**config.mk**
```make
export PLATFORM = asap7
export DESIGN_NAME = regfile_port_arbiter
export DESIGN_NICKNAME = d
export VERILOG_FILES = /design/src/rtl/regfile_port_arbiter.sv
export SDC_FILE = /design/constraint.sdc
export NUM_CORES = 1
export LEC_CHECK = 0
export BUFFER_PORTS_ARGS = -buffer_cell BUFx2_ASAP7_75t_R
export CORE_MARGIN = 1.5
export CORE_UTILIZATION = 53
export CORNER = BC
export CTS_CLUSTER_DIAMETER = 15
export CTS_CLUSTER_SIZE = 25
export DETAILED_ROUTE_END_ITERATION = 6
export MAX_ROUTING_LAYER = M5
export PLACE_DENSITY = 0.95
export SLEW_MARGIN = 20
export SYNTH_ARGS = -nofsm -noshare
export SYNTH_HDL_FRONTEND = slang
export SYNTH_SLANG_ARGS = --single-unit
```
**constraint.sdc**
```tcl
# times in ps, capacitances in fF
create_clock -name clk -period 475 [get_ports clk]
set_clock_uncertainty 5 [all_clocks]
set_input_delay 47.5 -clock clk [delete_from_list [all_inputs] [get_ports clk]]
set_output_delay 47.5 -clock clk [all_outputs]
set_load 0.5 [all_outputs]
```
**src/rtl/regfile_port_arbiter.sv**
```systemverilog
// Shares the register file ports between the pipeline and a debug port.
// Debug writes use the write port when the pipeline leaves it idle; debug reads freeze the pipeline for one cycle.
module regfile_port_arbiter #(
    parameter int ADDRESS_WIDTH = 5,
    parameter int DATA_WIDTH    = 32,
    parameter int STARVE_LIMIT  = 8
) (
    input  logic                     clk,
    input  logic                     rst_n,
    input  logic [ADDRESS_WIDTH-1:0] pl_ra1,
    input  logic                     pl_we,
    input  logic [ADDRESS_WIDTH-1:0] pl_waddr,
    input  logic [DATA_WIDTH-1:0]    pl_wdata,
    input  logic                     dbg_req,
    input  logic                     dbg_wr,
    input  logic [ADDRESS_WIDTH-1:0] dbg_addr,
    input  logic [DATA_WIDTH-1:0]    dbg_wdata,
    output logic                     dbg_ack,
    output logic [DATA_WIDTH-1:0]    dbg_rdata,
    output logic                     stall_req,
    output logic [ADDRESS_WIDTH-1:0] rf_a1,
    input  logic [DATA_WIDTH-1:0]    rf_rd1,
    output logic [ADDRESS_WIDTH-1:0] rf_a3,
    output logic [DATA_WIDTH-1:0]    rf_wd3,
    output logic                     rf_we3
);

    localparam int CNT_W = $clog2(STARVE_LIMIT + 1);
    localparam logic [CNT_W-1:0] CNT_SAT  = CNT_W'(STARVE_LIMIT);
    localparam logic [CNT_W-1:0] CNT_LAST = CNT_W'(STARVE_LIMIT - 1);

    typedef enum logic [1:0] {IDLE, PEND, STALL, ACK} state_t;

    state_t                   state_q, state_d;
    logic [CNT_W-1:0]         cnt_q, cnt_d;
    logic                     hold_wr_q, hold_wr_d;
    logic [ADDRESS_WIDTH-1:0] hold_addr_q, hold_addr_d;
    logic [DATA_WIDTH-1:0]    hold_data_q, hold_data_d;
    logic [DATA_WIDTH-1:0]    rdata_q, rdata_d;

    always_ff @(posedge clk or negedge rst_n) begin
        if (!rst_n) begin
            state_q     <= IDLE;
            cnt_q       <= '0;
            hold_wr_q   <= 1'b0;
            hold_addr_q <= '0;
            hold_data_q <= '0;
            rdata_q     <= '0;
        end else begin
            state_q     <= state_d;
            cnt_q       <= cnt_d;
            hold_wr_q   <= hold_wr_d;
            hold_addr_q <= hold_addr_d;
            hold_data_q <= hold_data_d;
            rdata_q     <= rdata_d;
        end
    end

    always_comb begin
        state_d     = state_q;
        cnt_d       = cnt_q;
        hold_wr_d   = hold_wr_q;
        hold_addr_d = hold_addr_q;
        hold_data_d = hold_data_q;
        rdata_d     = rdata_q;
        rf_a1       = pl_ra1;
        rf_a3       = pl_waddr;
        rf_wd3      = pl_wdata;
        rf_we3      = pl_we;
        stall_req   = 1'b0;
        dbg_ack     = 1'b0;

        case (state_q)
            IDLE: begin
                if (dbg_req) begin
                    hold_wr_d   = dbg_wr;
                    hold_addr_d = dbg_addr;
                    hold_data_d = dbg_wdata;
                    cnt_d       = '0;
                    state_d     = PEND;
                end
            end
            PEND: begin
                if (!hold_wr_q) begin
                    // Read port 1 is only ours while the pipeline is frozen.
                    state_d = STALL;
                end else if (!pl_we) begin
                    rf_a3   = hold_addr_q;
                    rf_wd3  = hold_data_q;
                    rf_we3  = (hold_addr_q != '0);
                    state_d = ACK;
                end else begin
                    if (cnt_q != CNT_SAT) cnt_d = cnt_q + 1'b1;
                    if (cnt_q == CNT_LAST) state_d = STALL;
                end
            end
            STALL: begin
                stall_req = 1'b1;
                rf_a1     = hold_addr_q;
                if (!pl_we) begin
                    if (hold_wr_q) begin
                        rf_a3  = hold_addr_q;
                        rf_wd3 = hold_data_q;
                        rf_we3 = (hold_addr_q != '0);
                    end else begin
                        rdata_d = (hold_addr_q == '0) ? '0 : rf_rd1;
                    end
                    state_d = ACK;
                end
            end
            ACK: begin
                dbg_ack = 1'b1;
                state_d = IDLE;
            end
            default: state_d = IDLE;
        endcase
    end

    assign dbg_rdata = rdata_q;

endmodule

```
**asap7_excerpts/config.mk**
```make
# Some lines of asap7/config.mk
# The design's config.mk overrides what is set with ?=.
export DONT_USE_CELLS          = *x1p*_ASAP7* *xp*_ASAP7*
export DONT_USE_CELLS          += SDF* ICG*
export IO_PLACER_H             ?= M4
export IO_PLACER_V             ?= M5
export MIN_ROUTING_LAYER       ?= M2
export MIN_CLK_ROUTING_LAYER   ?= M4
export MAX_ROUTING_LAYER       ?= M7
```
**asap7_excerpts/tech.lef**
```lef
# Some lines of asap7/lef/asap7_tech_1x_201209.lef
LAYER M1
  TYPE ROUTING ;
  DIRECTION VERTICAL ;
  PITCH 0.036 ;
  WIDTH 0.018 ;
END M1
LAYER M2
  TYPE ROUTING ;
  DIRECTION HORIZONTAL ;
  WIDTH 0.018 ;
  PITCH 0.045 0.036 ;
END M2
LAYER M3
  TYPE ROUTING ;
  DIRECTION VERTICAL ;
  PITCH 0.036 ;
  WIDTH 0.018 ;
END M3
LAYER M4
  TYPE ROUTING ;
  DIRECTION HORIZONTAL ;
  PITCH 0.048 ;
  WIDTH 0.024 ;
END M4
LAYER M5
  TYPE ROUTING ;
  DIRECTION VERTICAL ;
  PITCH 0.048 ;
  WIDTH 0.024 ;
END M5
LAYER M6
  TYPE ROUTING ;
  DIRECTION HORIZONTAL ;
  PITCH 0.064 ;
  WIDTH 0.032 ;
END M6
LAYER M7
  TYPE ROUTING ;
  DIRECTION VERTICAL ;
  PITCH 0.064 ;
  WIDTH 0.032 ;
  TYPE ROUTING ;
  DIRECTION VERTICAL ;
END M7
# Some lines of asap7/lef/asap7sc7p5t_28_R_1x_220121a.lef
SITE asap7sc7p5t
  CLASS CORE ;
  SIZE 0.054 BY 0.270 ;
END asap7sc7p5t
```
**asap7_excerpts/setRC.tcl**
```tcl
# Some lines of asap7/setRC.tcl
# kohm/um and fF/um, for estimates until the routed wires are extracted.
set_layer_rc -layer M2 -resistance 4.62311E-02 -capacitance 1.84542E-01
set_layer_rc -layer M3 -resistance 3.63251E-02 -capacitance 1.53955E-01
set_layer_rc -layer M4 -resistance 2.03083E-02 -capacitance 1.89434E-01
set_layer_rc -layer M5 -resistance 1.93005E-02 -capacitance 1.71593E-01
set_layer_rc -layer M6 -resistance 1.18619E-02 -capacitance 1.76146E-01
set_layer_rc -layer M7 -resistance 1.25311E-02 -capacitance 1.47030E-01
set_wire_rc -signal -resistance 3.23151E-02 -capacitance 1.73323E-01
set_wire_rc -clock -resistance 5.13971E-02 -capacitance 1.44549E-01
```
**asap7_excerpts/cells.lib**
```liberty
/* An excerpt, not the whole library; the values are those that the flow read. It holds, for a
   selection of cell families, the type with the most instances after synthesis of the first run.
   Some cells of the worst setup path after layout of the first run are included. Delay tables are
   given for some arcs of that path. Of an arc's conditions, only those that set its delay on the
   path are kept. All files have the units and conditions of the first. Everything else is left out.
   */
/* asap7/lib/NLDM/asap7sc7p5t_AO_RVT_FF_nldm_211120.lib.gz */
library (asap7sc7p5t_AO_RVT_FF_nldm_211120) {
  delay_model : table_lookup;
  capacitive_load_unit (1,ff);
  leakage_power_unit : "1pW";
  time_unit : "1ps";
  voltage_unit : "1V";
  input_threshold_pct_fall : 50;
  input_threshold_pct_rise : 50;
  nom_temperature : 0;
  nom_voltage : 0.77;
  output_threshold_pct_fall : 50;
  output_threshold_pct_rise : 50;
  slew_lower_threshold_pct_fall : 10;
  slew_lower_threshold_pct_rise : 10;
  slew_upper_threshold_pct_fall : 90;
  slew_upper_threshold_pct_rise : 90;
  operating_conditions (PVT_0P77V_0C) {
    process : 1;
    temperature : 0;
    voltage : 0.77;
  }
  lu_table_template (delay_template_7x7_x1) {
    variable_1 : input_net_transition;
    variable_2 : total_output_net_capacitance;
  }
  cell (AO21x1_ASAP7_75t_R) {
    area : 0.08748;
    leakage_power () {
      value : 82.0151;
    }
    pin (Y) {
      direction : output;
      function : "(A1 * A2) + (B)";
      timing () {
        related_pin : "B";
        timing_sense : positive_unate;
        timing_type : combinational;
        when : "(!A1 * A2)";
        cell_fall (delay_template_7x7_x1) {
          index_1 ("5, 10, 20, 40, 80, 160, 320");
          index_2 ("0.72, 1.44, 2.88, 5.76, 11.52, 23.04, 46.08");
          values ( \
            "14.9859, 17.1689, 20.9613, 27.8794, 41.2786, 67.9014, 121.083", \
            "16.1007, 18.2854, 22.0666, 28.9953, 42.4014, 69.0261, 122.209", \
            "18.1893, 20.3957, 24.1997, 31.1317, 44.5267, 71.1549, 124.335", \
            "21.4145, 23.7052, 27.5874, 34.5734, 48.0512, 74.688, 127.859", \
            "26.231, 28.6314, 32.6428, 39.769, 53.2913, 80.0352, 133.199", \
            "33.7709, 36.3984, 40.5847, 47.8101, 61.3779, 88.0961, 141.433", \
            "45.2899, 48.1824, 52.787, 60.49, 74.245, 101.124, 154.347" \
          );
        }
      }
    }
    pin (A1) {
      direction : input;
      capacitance : 0.620008;
    }
    pin (A2) {
      direction : input;
      capacitance : 0.634173;
    }
    pin (B) {
      direction : input;
      capacitance : 0.634463;
    }
  }
}
/* asap7/lib/NLDM/asap7sc7p5t_INVBUF_RVT_FF_nldm_220122.lib.gz */
library (asap7sc7p5t_INVBUF_RVT_FF_nldm_211120) {
  cell (INVx1_ASAP7_75t_R) {
    area : 0.04374;
    leakage_power () {
      value : 32.6162;
    }
    pin (Y) {
      direction : output;
      function : "!A";
    }
    pin (A) {
      direction : input;
      capacitance : 0.683716;
    }
  }
}
/* asap7/lib/NLDM/asap7sc7p5t_SIMPLE_RVT_FF_nldm_211120.lib.gz */
library (asap7sc7p5t_SIMPLE_RVT_FF_nldm_250407) {
  cell (NOR2x1_ASAP7_75t_R) {
    area : 0.08748;
    cell_leakage_power : 45.8729;
    leakage_power () {
      value : 45.8729;
    }
    pin (Y) {
      direction : output;
      function : "(!A * !B)";
    }
    pin (A) {
      direction : input;
      capacitance : 1.08944;
    }
    pin (B) {
      direction : input;
      capacitance : 1.10419;
    }
  }
}
/* asap7/lib/NLDM/asap7sc7p5t_SEQ_RVT_FF_nldm_220123.lib */
library (asap7sc7p5t_SEQ_RVT_FF_nldm_220123) {
  lu_table_template (delay_template_7x7) {
    variable_1 : input_net_transition;
    variable_2 : total_output_net_capacitance;
  }
  cell (DFFASRHQNx1_ASAP7_75t_R) {
    area : 0.37908;
    leakage_power () {
      value : 190.671;
    }
    pin (QN) {
      direction : output;
      function : "IQN";
      timing () {
        related_pin : "CLK";
        timing_sense : non_unate;
        timing_type : rising_edge;
        cell_fall (delay_template_7x7) {
          index_1 ("5, 10, 20, 40, 80, 160, 320");
          index_2 ("0.72, 1.44, 2.88, 5.76, 11.52, 23.04, 46.08");
          values ( \
            "36.5224, 40.4407, 46.7566, 56.3899, 71.9257, 99.6584, 153.253", \
            "38.0546, 41.9779, 48.2945, 57.9249, 73.4601, 101.169, 154.744", \
            "40.8568, 44.7739, 51.0991, 60.73, 76.2625, 103.966, 157.508", \
            "45.0069, 48.9207, 55.2367, 64.8754, 80.4174, 108.155, 161.747", \
            "50.5199, 54.4289, 60.7485, 70.3828, 85.9414, 113.695, 167.257", \
            "57.7569, 61.6462, 67.9493, 77.5765, 93.1119, 120.851, 174.49", \
            "66.8251, 70.6945, 76.9778, 86.5942, 102.135, 129.85, 183.41" \
          );
        }
      }
    }
    pin (CLK) {
      direction : input;
      capacitance : 0.503152;
    }
    pin (D) {
      direction : input;
      capacitance : 0.623429;
    }
    pin (RESETN) {
      direction : input;
      capacitance : 0.802909;
    }
    pin (SETN) {
      direction : input;
      capacitance : 1.16446;
    }
    ff (IQN,IQNN) {
      clear : "!SETN";
      clocked_on : "CLK";
      next_state : "!D";
      preset : "!RESETN";
    }
  }
}
```
======== Yosys cells after proc, flatten, opt, wreduce, memory -nomap -nowiden ========
Index checks and enable logic that the tools add are counted.
cells by class
  bitwise operators ....................... 2
  equal/unequal tests ..................... 11
  add/sub/neg operators ................... 1
  reductions and logical operators ........ 8
  mux-type cells .......................... 30
operators with widths
  kind                 number
  $mux 32              5
  $pmux 32 s2          1
  $mux 5               5
  $mux 4               4
  $mux 2               5
  $ne 2x2->1 const B   5
  $pmux 5 s2           1
  $ne 4x4->1 const B   2
  $pmux 2 s4           1
  $pmux 4 s2           1
  $mux 1               6
  $reduce_and 3->1     2
  $logic_not 5->1      1
  $reduce_and 5->1     1
  $reduce_bool 5->1    1
  $add 4x1->4 const B  1
  $eq 2x2->1 const B   2
  $eq 4x3->1 const B   1
  $eq 2x1->1 const B   1
  $logic_not 2->1      1
  $not 1->1            2
  $pmux 1 s2           1
  $reduce_and 2->1     1
  $reduce_bool 2->1    1
word-level totals
  word-level logic and storage cells ...... 58
  input port bits ......................... 116
  output and inout port bits .............. 77
  register bits after elaboration ......... 76

======== Logic depth before layout (Yosys ltp) ========
Gate-level depths: netlist of the first run.
  word-level depth ........................ 5
  depth in mapped cells ................... 8
  gate-level depth less buffers ........... 6

======== Worst setup path before layout of the first run ========
OpenSTA, ideal clock, no wires.
  kind .................................... register to output
  start ................................... register state_q[1]
  end ..................................... output port rf_a3[0]
  buffers on the path ..................... 2
  cell stages (with the launch flop) ...... 8
  path slack .............................. 250.8 ps
  arrival time ............................ 171.7 ps
  required time ........................... 422.5 ps
  cell sequence ........................... DFFASRHQNx1 -> INVx2 -> NAND2x2 -> AO211x2 -> BUFx12f -> BUFx12f -> NOR2x1 -> AO21x1
on the way
  longest elaborated chain between the ends .. 2
  elaborated cells on any way between the ends .. 3
  those cells by class .................... 2 x eq/ne; 1 x mux
ends and longest elaborated chain
  item                                             line  source
  from (decl)                                      34    state_t state_q, state_d;
  from (signal assigned)                           50    state_q <= state_d;
  $eq 2x2->1 / $eq 2x1->1 (equally long branches)  73    case (state_q)
  $pmux 5 s2 (*)                                   73
  to (decl)                                        23    output logic [ADDRESS_WIDTH-1:0] rf_a3,
Every way passes the cells marked *; elsewhere a longest branch is shown, timed or not.

======== Worst setup path in the final report of the first run ========
  start ................................... register state_q[0]
  end ..................................... output port rf_wd3[30]
on the way
  longest elaborated chain between the ends .. 2
  elaborated cells on any way between the ends .. 3
  those cells by class .................... 2 x eq/ne; 1 x mux
ends and longest elaborated chain
  item                                             line  source
  $eq 2x2->1 / $eq 2x1->1 (equally long branches)  73
  $pmux 32 s2 (*)                                  73
  to (decl)                                        24    output logic [DATA_WIDTH-1:0] rf_wd3,
Marks and branches as above.

======== Use of the excerpt's cells after synthesis of the first run ========
instances and area
  library cell      number  total area (sq um)
  AO21x1            114     9.973
  NOR2x1            81      7.086
  DFFASRHQNx1       76      28.810
  INVx1             37      1.618
  other types (23)  98      9.739
  all cells         406     57.226

======== Cell delays on the worst setup path of the routed design of the first run ========
Loads are pin plus wire capacitance. Wire resistance can move a delay away from a plain table lookup.
launch
  kind .................................... register to output
  launch clock arrival .................... 45.0 ps
arcs
  library cell  timing arc  transitions   input wire delay (ps)  input slew (ps)  load capacitance (fF)  arc delay (ps)
  DFFASRHQNx1   CLK to QN   rise to fall  0.0                    24.6             8.55                   68.9
  NAND2x2       B to Y      fall to rise  0.5                    56.1             16.06                  41.5
  AO211x2       A1 to Y     rise to rise  3.2                    63.0             33.12                  75.5
  BUFx6f        A to Y      rise to rise  4.5                    111.3            39.55                  37.0
  NOR2x1        B to Y      rise to fall  13.4                   63.6             0.80                   13.3
  AO21x1        B to Y      fall to fall  0.1                    15.9             0.80                   17.5
  BUFx2         A to Y      fall to fall  0.1                    8.7              0.78                   13.6
at the end point
  arrival time ............................ 334.3 ps
  required time ........................... 422.5 ps
  path slack .............................. 88.2 ps

==> results.toml, run 1 <==
[sta]
timing.hold.ws_ps = 4.78
hold_viol = 0
worstMarginPinSlew_ps = 165
fin_crit_ps = 387
rsz0062_at_grt = "no"
finalSetupTns_ps = 0
max-slew-margin-rel = 0.485
drv_slew = 0
max_freq_ghz = 2.59
setup_violations = 0
setup_ws_ps = 88.2
fin_crit_sh = 0.814

[power]
p_total_mw = 1.17
vdd_drop_max_mv = 5.99
powerDensity_nw_per_um2 = 15400
p_leak_nw = 32.9

[synthesis]
synth_area_per_cell_um2 = 0.141
yosysSeqAreaShare = 0.503
syn_area_um2 = 57.2
netlist_instances = 406
yosysWarningCount = 1
ys_ff_latch = 76
yosys.cell_types.count = 27

[placed_design]
placedInstanceArea_um2 = 74.1
dp_hpwl_um = 1130
dp_cells = 724
numPortBuffers = 192
routabilityCongestion = 0.594
place_ws_ps = 144

[global_route]
grt_max_degree = 47
grt_first_pass_wirelength_um = 2140
grt_use_m2 = 0.214
overflow = 0
grt_pass1_vias = 4347
use_m4 = 0.0450
m3_usage = 0.156
grt.busiest_layer = "M2"
grt_usage = 0.120

[clocking]
htree_levels = 3
postCtsSetupRepairBufs = 0
cts_hold_buf = 0
cts_tree = "done"
ctsResizeCount = 0
clk_latency_ps = 47
path_clk_slew_ps = 27
cts_sinks = 76
numCtsBuffers = 9
clock_path_buffers = 2
root_buffer = "BUFx2"

[layout]
area_growth_syn_to_layout_pct = 32.5
diodes = 0
final_common_cell = "BUFx2"
final_cell_mix = "BUFx2 (202), AO21x1 (114), NOR2x1 (81), DFFASRHQNx1 (76), TIEHIx1 (76)"
final_area_um2 = 75.8
n_fill_cell = 508
utilization = 0.713
nNetsFinal = 775
layout-drive-gt1-share = 0.339
fin_cells = 740

[die]
die_area_um2 = 179
ioPinCount = 193
fp-row-count = 38
fp.dieW_um = 13.4
coreArea_um2 = 106
start_util = 0.538
die_h_um = 13.4

[route]
route.detailed.drc = 0
num_vias = 4596
antenna_left = 0
avgRoutedWirePerCell_um = 1.89
firstDrtPassIters = 4
finalWirelength_um = 1400
drt_iter0_markers = 137
via_per_inst = 6.21

[job]
cap_violations = 0

[outcome]
status = "complete, no violations"

[critical_path]
worstPathArrival_ps = 334
critPathLaunchType = "flip-flop"
worstPathRequired_ps = 423
reg2reg_slack_ps = 225
cp-end-kind = "output port"
path_max_fanout = 43
critPathKind = "flip-flop to output port"

[hold_path]
holdCritPathClass = "primary input to flip-flop"
cells by family after synthesis:
group	synth area share
and+or+nand+nor	0.210
buffers and inverters	0.0838
DFF	0.503
AOI/OAI and AO/OA	0.202
other	0.000764
power breakdown:
part | switching (mW) | internal [mW] | leakage (nW) | total (mW)
sequential | 0.0909 | 0.396 | 8.63 | 0.487
combinational | 0.251 | 0.271 | 23.0 | 0.523
clock | 0.0809 | 0.0776 | 1.31 | 0.158
flip-flops by register name (all words and copies together) (netlist names):
| register | count |
|---|---|
| dbg_rdata | 32 |
| hold_data_q | 32 |
| hold_addr_q | 5 |
| cnt_q | 4 |
| state_q | 2 |
| hold_wr_q | 1 |
final cells by class:
type                            instances  area [um^2]  area share
Sequential cell                        76         28.8       0.380
Multi-Input combinational cell        261         23.6       0.311
Timing Repair Buffer                  195         14.4       0.190
Tie cell                               76         3.32      0.0438
Tap cell                               76         2.22      0.0292
Inverter                               40         1.81      0.0238
Clock buffer                           14         1.55      0.0204
Clock inverter                          2        0.160     0.00211
path summary, 6_finish.rpt:
check,start,endpoint,depth (start not counted)
hold / removal,dbg_addr[2],hold_addr_q[2],2
min in group asynchronous,rst_n,dbg_rdata[18],1
setup / recovery,state_q[0],rf_wd3[30],6
hold reg to reg,cnt_q[3],cnt_q[3],1
max in group asynchronous,rst_n,hold_data_q[6],2
setup reg to reg,state_q[0],dbg_rdata[27],3
Yosys cell counts, drive strengths merged:
cell,instances,area (um^2)
BUF,28,2.99
NOR2,81,7.09
OR2,3,0.262
TIEHI,1,0.0437
NAND2,5,0.496
AND3,36,3.27
OAI21,4,0.467
AOI21,2,0.233
AO21,114,9.97
AO211,1,0.233
DFFASRHQN,76,28.8
AND4,2,0.204
OA211,1,0.117
AO22,1,0.131
AND2,1,0.0875
OR4,2,0.204
OA21,2,0.204
OR3,5,0.437
INV,40,1.81
AOI211,1,0.175
metal layers:
layer  part of all wire  up-vias  wire (um)
M1                    -     1761          -
M6                    0        0          0
M3                 0.41      390        573
M5                0.066        0         92
M4                 0.16       83        224
M2                 0.36     2362        507
M7                    0        -          0
critical path: stages, from the launching register on:
cell and delay (ps):
DFFASRHQNx1 69, NAND2x2 42, AO211x2 76, BUFx6f 37
NOR2x1 13, AO21x1 18, BUFx2 14
Power figures use the tool's default switching activity.
==> inputs of run 2 (changes only) <==
--- a/config.mk
+++ b/config.mk
@@ -7,7 +7,7 @@
 export LEC_CHECK = 0
 export BUFFER_PORTS_ARGS = -buffer_cell BUFx2_ASAP7_75t_R
 export CORE_MARGIN = 1.5
-export CORE_UTILIZATION = 53
+export CORE_UTILIZATION = 50
 export CORNER = BC
 export CTS_CLUSTER_DIAMETER = 15
 export CTS_CLUSTER_SIZE = 25
==> constraint.sdc (replaced) <==
# times in ps, capacitances in fF
create_clock -name clk -period 390 [get_ports clk]
set_clock_uncertainty 5 [all_clocks]
set_input_delay 39 -clock clk [delete_from_list [all_inputs] [get_ports clk]]
set_output_delay 39 -clock clk [all_outputs]
set_load 0.5 [all_outputs]
==> run 2 against run 1 <==
Worst setup slack got worse by 50 ps. Flip-flop and latch count did not move. Clock power rose by 33%. Final cell count rose by 5.4%. Design area rose by 4.2%. Critical path depth did not move. Critical endpoint is now rf_wd3[5]. Highest routed layer unchanged.
==> results.toml, run 2 (synthesized netlist as in run 1, its figures left out) <==
[route]
wl_m2_um = 531
m4_length_um = 209
routed-wl-m3_um = 642
route.detailed.drc = 0
drt_iter0_markers = 137
finalWirelength_um = 1470
firstDrtPassIters = 4
antenna_left = 0
num_vias = 4760
via_per_inst = 6.10
avgRoutedWirePerCell_um = 1.89

[global_route]
grt_first_pass_wirelength_um = 2280
overflow = 0
grt_pass1_vias = 4524
grt_max_degree = 52
grt_usage = 0.120

[clocking]
postCtsSetupRepairBufs = 0
cts_sinks = 76
htree_levels = 3
root_buffer = "BUFx4"
numCtsBuffers = 9
clk_latency_ps = 46
cts_tree = "done"
ctsResizeCount = 0
clock_path_buffers = 2
cts_hold_buf = 30
path_clk_slew_ps = 17

[critical_path]
worstPathArrival_ps = 308
worstPathRequired_ps = 346
critPathKind = "flip-flop to output port"
crit_cells = 6
cp_slowest_cell = "DFFASRHQNx1"
path_max_fanout = 26
critPathLaunchType = "flip-flop"
r2r_cells = 3
reg2reg_from = "state_q[0]"
cpPeakStageDelay_ps = 67
critPathBufInv = 2
path_cells = "NAND2x2 -> AO211x2 -> BUFx6f -> NOR2x1 -> AO21x1 -> BUFx2"
cp-end-kind = "output port"
crit_start = "state_q[0]"
critPathTopFamily = "compound AO/OA/AOI/OAI gates"

[layout]
final_cell_mix = "BUFx2 (231), AO21x1 (114), NOR2x1 (81), DFFASRHQNx1 (76), TIEHIx1 (76)"
n_fill_cell = 511
multi_input_area_um2 = 23.6
utilization = 0.706
layout-drive-gt1-share = 0.375
diodes = 0
final_common_cell = "BUFx2"
nNetsFinal = 814
area_growth_syn_to_layout_pct = 38.1
regArea_um2 = 28.8

[power]
vdd_drop_max_mv = 7.49
p_leak_nw = 35.3
p_total_mw = 1.46
powerDensity_nw_per_um2 = 18400

[placed_design]
routabilityCongestion = 0.602
numPortBuffers = 192
dp_hpwl_um = 1170

[die]
fp.dieW_um = 13.7
die_area_um2 = 188
ioPinCount = 193
coreArea_um2 = 112
start_util = 0.511
die_h_um = 13.7
fp-row-count = 39

[sta]
finalSetupTns_ps = 0
fin_crit_ps = 352
timing.hold.ws_ps = 7.06
max_freq_ghz = 2.84
hold_viol = 0
max-slew-margin-rel = 0.476
rsz0062_at_grt = "no"
setup_violations = 0
worstMarginPinSlew_ps = 168
drv_slew = 0
fin_crit_sh = 0.901

[hold_path]
holdCritPathClass = "primary input to async pin"

[job]
cap_violations = 0

[outcome]
status = "complete, no violations"
[run 2: where the power goes]
| part | switching [mW] | internal, mW |
|---|---|---|
| Sequential | 0.112 | 0.484 |
| Clock | 0.0916 | 0.119 |
| Combinational | 0.312 | 0.339 |
[run 2: per-stage QoR]
stage / instance area [um^2] / instances / setup slack, ps
after floorplan: 60.5 / 481 / 174
after global placement: 74.5 / 728 / 101
after detailed placement: 74.5 / 728 / 94.5
after CTS: 78.5 / 773 / 42.7
after global routing: 79.1 / 780 / 27.7
final: 79.1 / 780 / 38.4
[run 2: final timing paths]
check                      slack [ps]               to
min in group clk                    7    dbg_rdata[11]
hold reg to reg                    33         cnt_q[3]
setup reg to reg                  141    dbg_rdata[17]
hold / removal                      7     dbg_rdata[4]
setup / recovery                   38        rf_wd3[5]
max in group asynchronous         274  hold_data_q[25]
[run 2: cell type report]
cell class              count  share of cell area
tie cells                  76              0.0421
clock buffers              15              0.0238
repair buffers            234               0.220
flip-flops and latches     76               0.364
inverters                  40              0.0229
well taps                  78              0.0288
multi-input cells         261               0.298
[run 2: per-layer routing]
layer  vias up  part of all wire  global-route usage
M7           -                 0                   -
M4          87              0.14              0.0468
M5           0             0.060              0.0400
M6           0                 0                   -
M3         401              0.44               0.168
M2        2434              0.36               0.202
M1        1838                 -                   -
==> inputs of run 3 (changes only) <==
--- a/config.mk
+++ b/config.mk
@@ -5,15 +5,15 @@
 export SDC_FILE = /design/constraint.sdc
 export NUM_CORES = 1
 export LEC_CHECK = 0
+export ABC_AREA = 1
 export BUFFER_PORTS_ARGS = -buffer_cell BUFx2_ASAP7_75t_R
-export CORE_MARGIN = 1.5
-export CORE_UTILIZATION = 50
+export CORE_UTILIZATION = 51
 export CORNER = BC
 export CTS_CLUSTER_DIAMETER = 15
 export CTS_CLUSTER_SIZE = 25
 export DETAILED_ROUTE_END_ITERATION = 6
 export MAX_ROUTING_LAYER = M5
-export PLACE_DENSITY = 0.95
+export PLACE_DENSITY = 0.94
 export SLEW_MARGIN = 20
 export SYNTH_ARGS = -nofsm -noshare
 export SYNTH_HDL_FRONTEND = slang
==> run 3 against run 2 <==
Worst setup slack gained 1.4 ps. Non-clock buffer count grew 22. Power grew 5.3%. Critical endpoint is now rf_wd3[3]. Largest cell class is now multi-input gates. Highest routed layer unchanged.
==> results.toml, run 3 <==
[sta]
fin_crit_ps = 350
max-slew-margin-rel = 0.436
timing.hold.ws_ps = 1.01
worstMarginPinSlew_ps = 180
hold_viol = 0
max_freq_ghz = 2.86
finalSetupTns_ps = 0
rsz0062_at_grt = "no"
setup_violations = 0
fin_crit_sh = 0.898
drv_slew = 0

[placed_design]
dp_hpwl_um = 1140
routabilityCongestion = 0.616
numPortBuffers = 192

[critical_path]
critPathLaunchType = "flip-flop"
path_max_fanout = 74
critPathKind = "flip-flop to output port"
worstPathRequired_ps = 346
r2r-end = "dbg_rdata[4]"
cp-end-kind = "output port"
reg2reg_slack_ps = 129
worstPathArrival_ps = 306
reg2reg_from = "state_q[0]"
r2r_cells = 7

[layout]
final_cell_mix = "BUFx2 (253), NAND2x1 (100), OAI21x1 (77), DFFASRHQNx1 (76), TIEHIx1 (76)"
nNetsFinal = 886
area_growth_syn_to_layout_pct = 34.2
layout-drive-gt1-share = 0.391
final_common_cell = "BUFx2"
diodes = 0

[clocking]
cts_tree = "done"
clk_latency_ps = 47
ctsResizeCount = 0
postCtsSetupRepairBufs = 0
cts_sinks = 76
root_buffer = "BUFx4"
path_clk_slew_ps = 18
numCtsBuffers = 9
cts_hold_buf = 47
clock_path_buffers = 2
htree_levels = 3

[route]
route.detailed.drc = 0
finalWirelength_um = 1520
wl_m2_um = 466
drt_iter0_markers = 77
firstDrtPassIters = 4
via_per_inst = 6.10
num_vias = 5224
routed-wl-m3_um = 755
m4_length_um = 150
avgRoutedWirePerCell_um = 1.77
antenna_left = 0

[synthesis]
synth_area_per_cell_um2 = 0.143
synth_area_leaders = "DFFASRHQNx1 (44%), OAI21x1 (14%), NAND2x1 (13%)"
ys.flop_type = "DFFASRHQNx1"
yosysTopAreaCellShare = 0.442
yosys.cell_types.count = 24
netlist_instances = 457
ys_ff_latch = 76
yosysSeqAreaShare = 0.442
yosysMostFrequentCell = "NAND2x1"
synth_area_leader_cell = "DFFASRHQNx1"
syn_area_um2 = 65.2
yosysWarningCount = 1
synthArstFlopShare = 1.00
synth_commonest_cells = "NAND2x1 (100), OAI21x1 (77), DFFASRHQNx1 (76)"

[global_route]
grt_pass1_vias = 5145
overflow = 0
grt_max_degree = 75
grt_usage = 0.137
grt_first_pass_wirelength_um = 2420

[power]
p_leak_nw = 41.7
vdd_drop_max_mv = 9.51
powerDensity_nw_per_um2 = 17500

[hold_path]
min_from = "rf_rd1[23]"
min_to = "dbg_rdata[23]"
hold_path_depth = 3
holdCritPathClass = "primary input to flip-flop"

[die]
die_h_um = 13.3
fp.dieW_um = 13.3
start_util = 0.524
die_area_um2 = 177
coreArea_um2 = 124
fp-row-count = 41
ioPinCount = 193

[job]
cap_violations = 0

[outcome]
status = "complete, no violations"
run 3: changes by cell type after synthesis, sizes merged, moves of 8 or more:
cell,before,now
NOR2,81,48
AO21,114,44
NAND2,5,120
OAI21,4,77
AND3,36,5
INV,40,48
run 3: cells by family (layout without fill, tap and decap cells):
family | Yosys count | after routing | synth area share
simple gates | 177 | 177 | 0.257
compound gates | 126 | 126 | 0.206
buf+inv | 77 | 320 | 0.0935
flops | 76 | 76 | 0.442
other cells | 1 | 76 | 0.000671
run 3: worst max path at each step:
stage	from	endpoint	slack (ps)	cells past startpoint
after detailed placement	state_q[0]	rf_wd3[20]	107	8
final	state_q[0]	rf_wd3[3]	40	8
after global routing	state_q[0]	rf_wd3[3]	39	8
after global placement	state_q[0]	rf_wd3[19]	112	8
after floorplan	state_q[1]	rf_wd3[10]	181	8
after CTS	state_q[0]	rf_wd3[20]	55	8
run 3: critical path, cell delays in order (launching register included):
cell and delay (ps):
DFFASRHQNx1 54, INVx2 13, NOR2x2 15, INVx2 21, AO21x2 26, BUFx6f 33, NAND2x1 30, OAI21x1 12
BUFx2 18
run 3: final cells by class:
type / instances / area, um^2
clock inverter: 3 / 0.248
tap: 82 / 2.39
timing repair buffer: 256 / 18.9
clock buffer: 13 / 1.41
multi-input combinational: 303 / 30.2
tie: 76 / 3.32
inverter: 48 / 2.23
sequential: 76 / 28.8
fill: 570 / 36.8
run 3: through the flow:
step	util	instances	total power, mW	setup slack (ps)	instance area (um^2)
3_3_place_gp	0.656	782	1.32	112	81.5
2_1_floorplan	-	532	1.17	181	68.5
4_1_cts	0.697	845	1.53	54.6	86.6
5_1_grt	0.704	857	1.59	39.0	87.5
3_5_place_dp	0.656	782	1.33	107	81.5
6_report	0.704	857	1.54	39.8	87.5
run 3: power breakdown:
group          switching, mW  leakage [nW]  internal [mW]
clock                  0.104          1.26         0.0892
sequential             0.111          8.59          0.474
combinational          0.418          31.9          0.341
run 3: layer usage:
| layer | vias to the layer above | track usage | part of all wire |
|---|---|---|---|
| M1 | 1980 | - | - |
| M4 | 148 | 0.0316 | 0.099 |
| M2 | 2708 | 0.212 | 0.31 |
| M7 | - | - | 0 |
| M3 | 388 | 0.215 | 0.50 |
| M6 | 0 | - | 0 |
| M5 | 0 | 0.0577 | 0.094 |
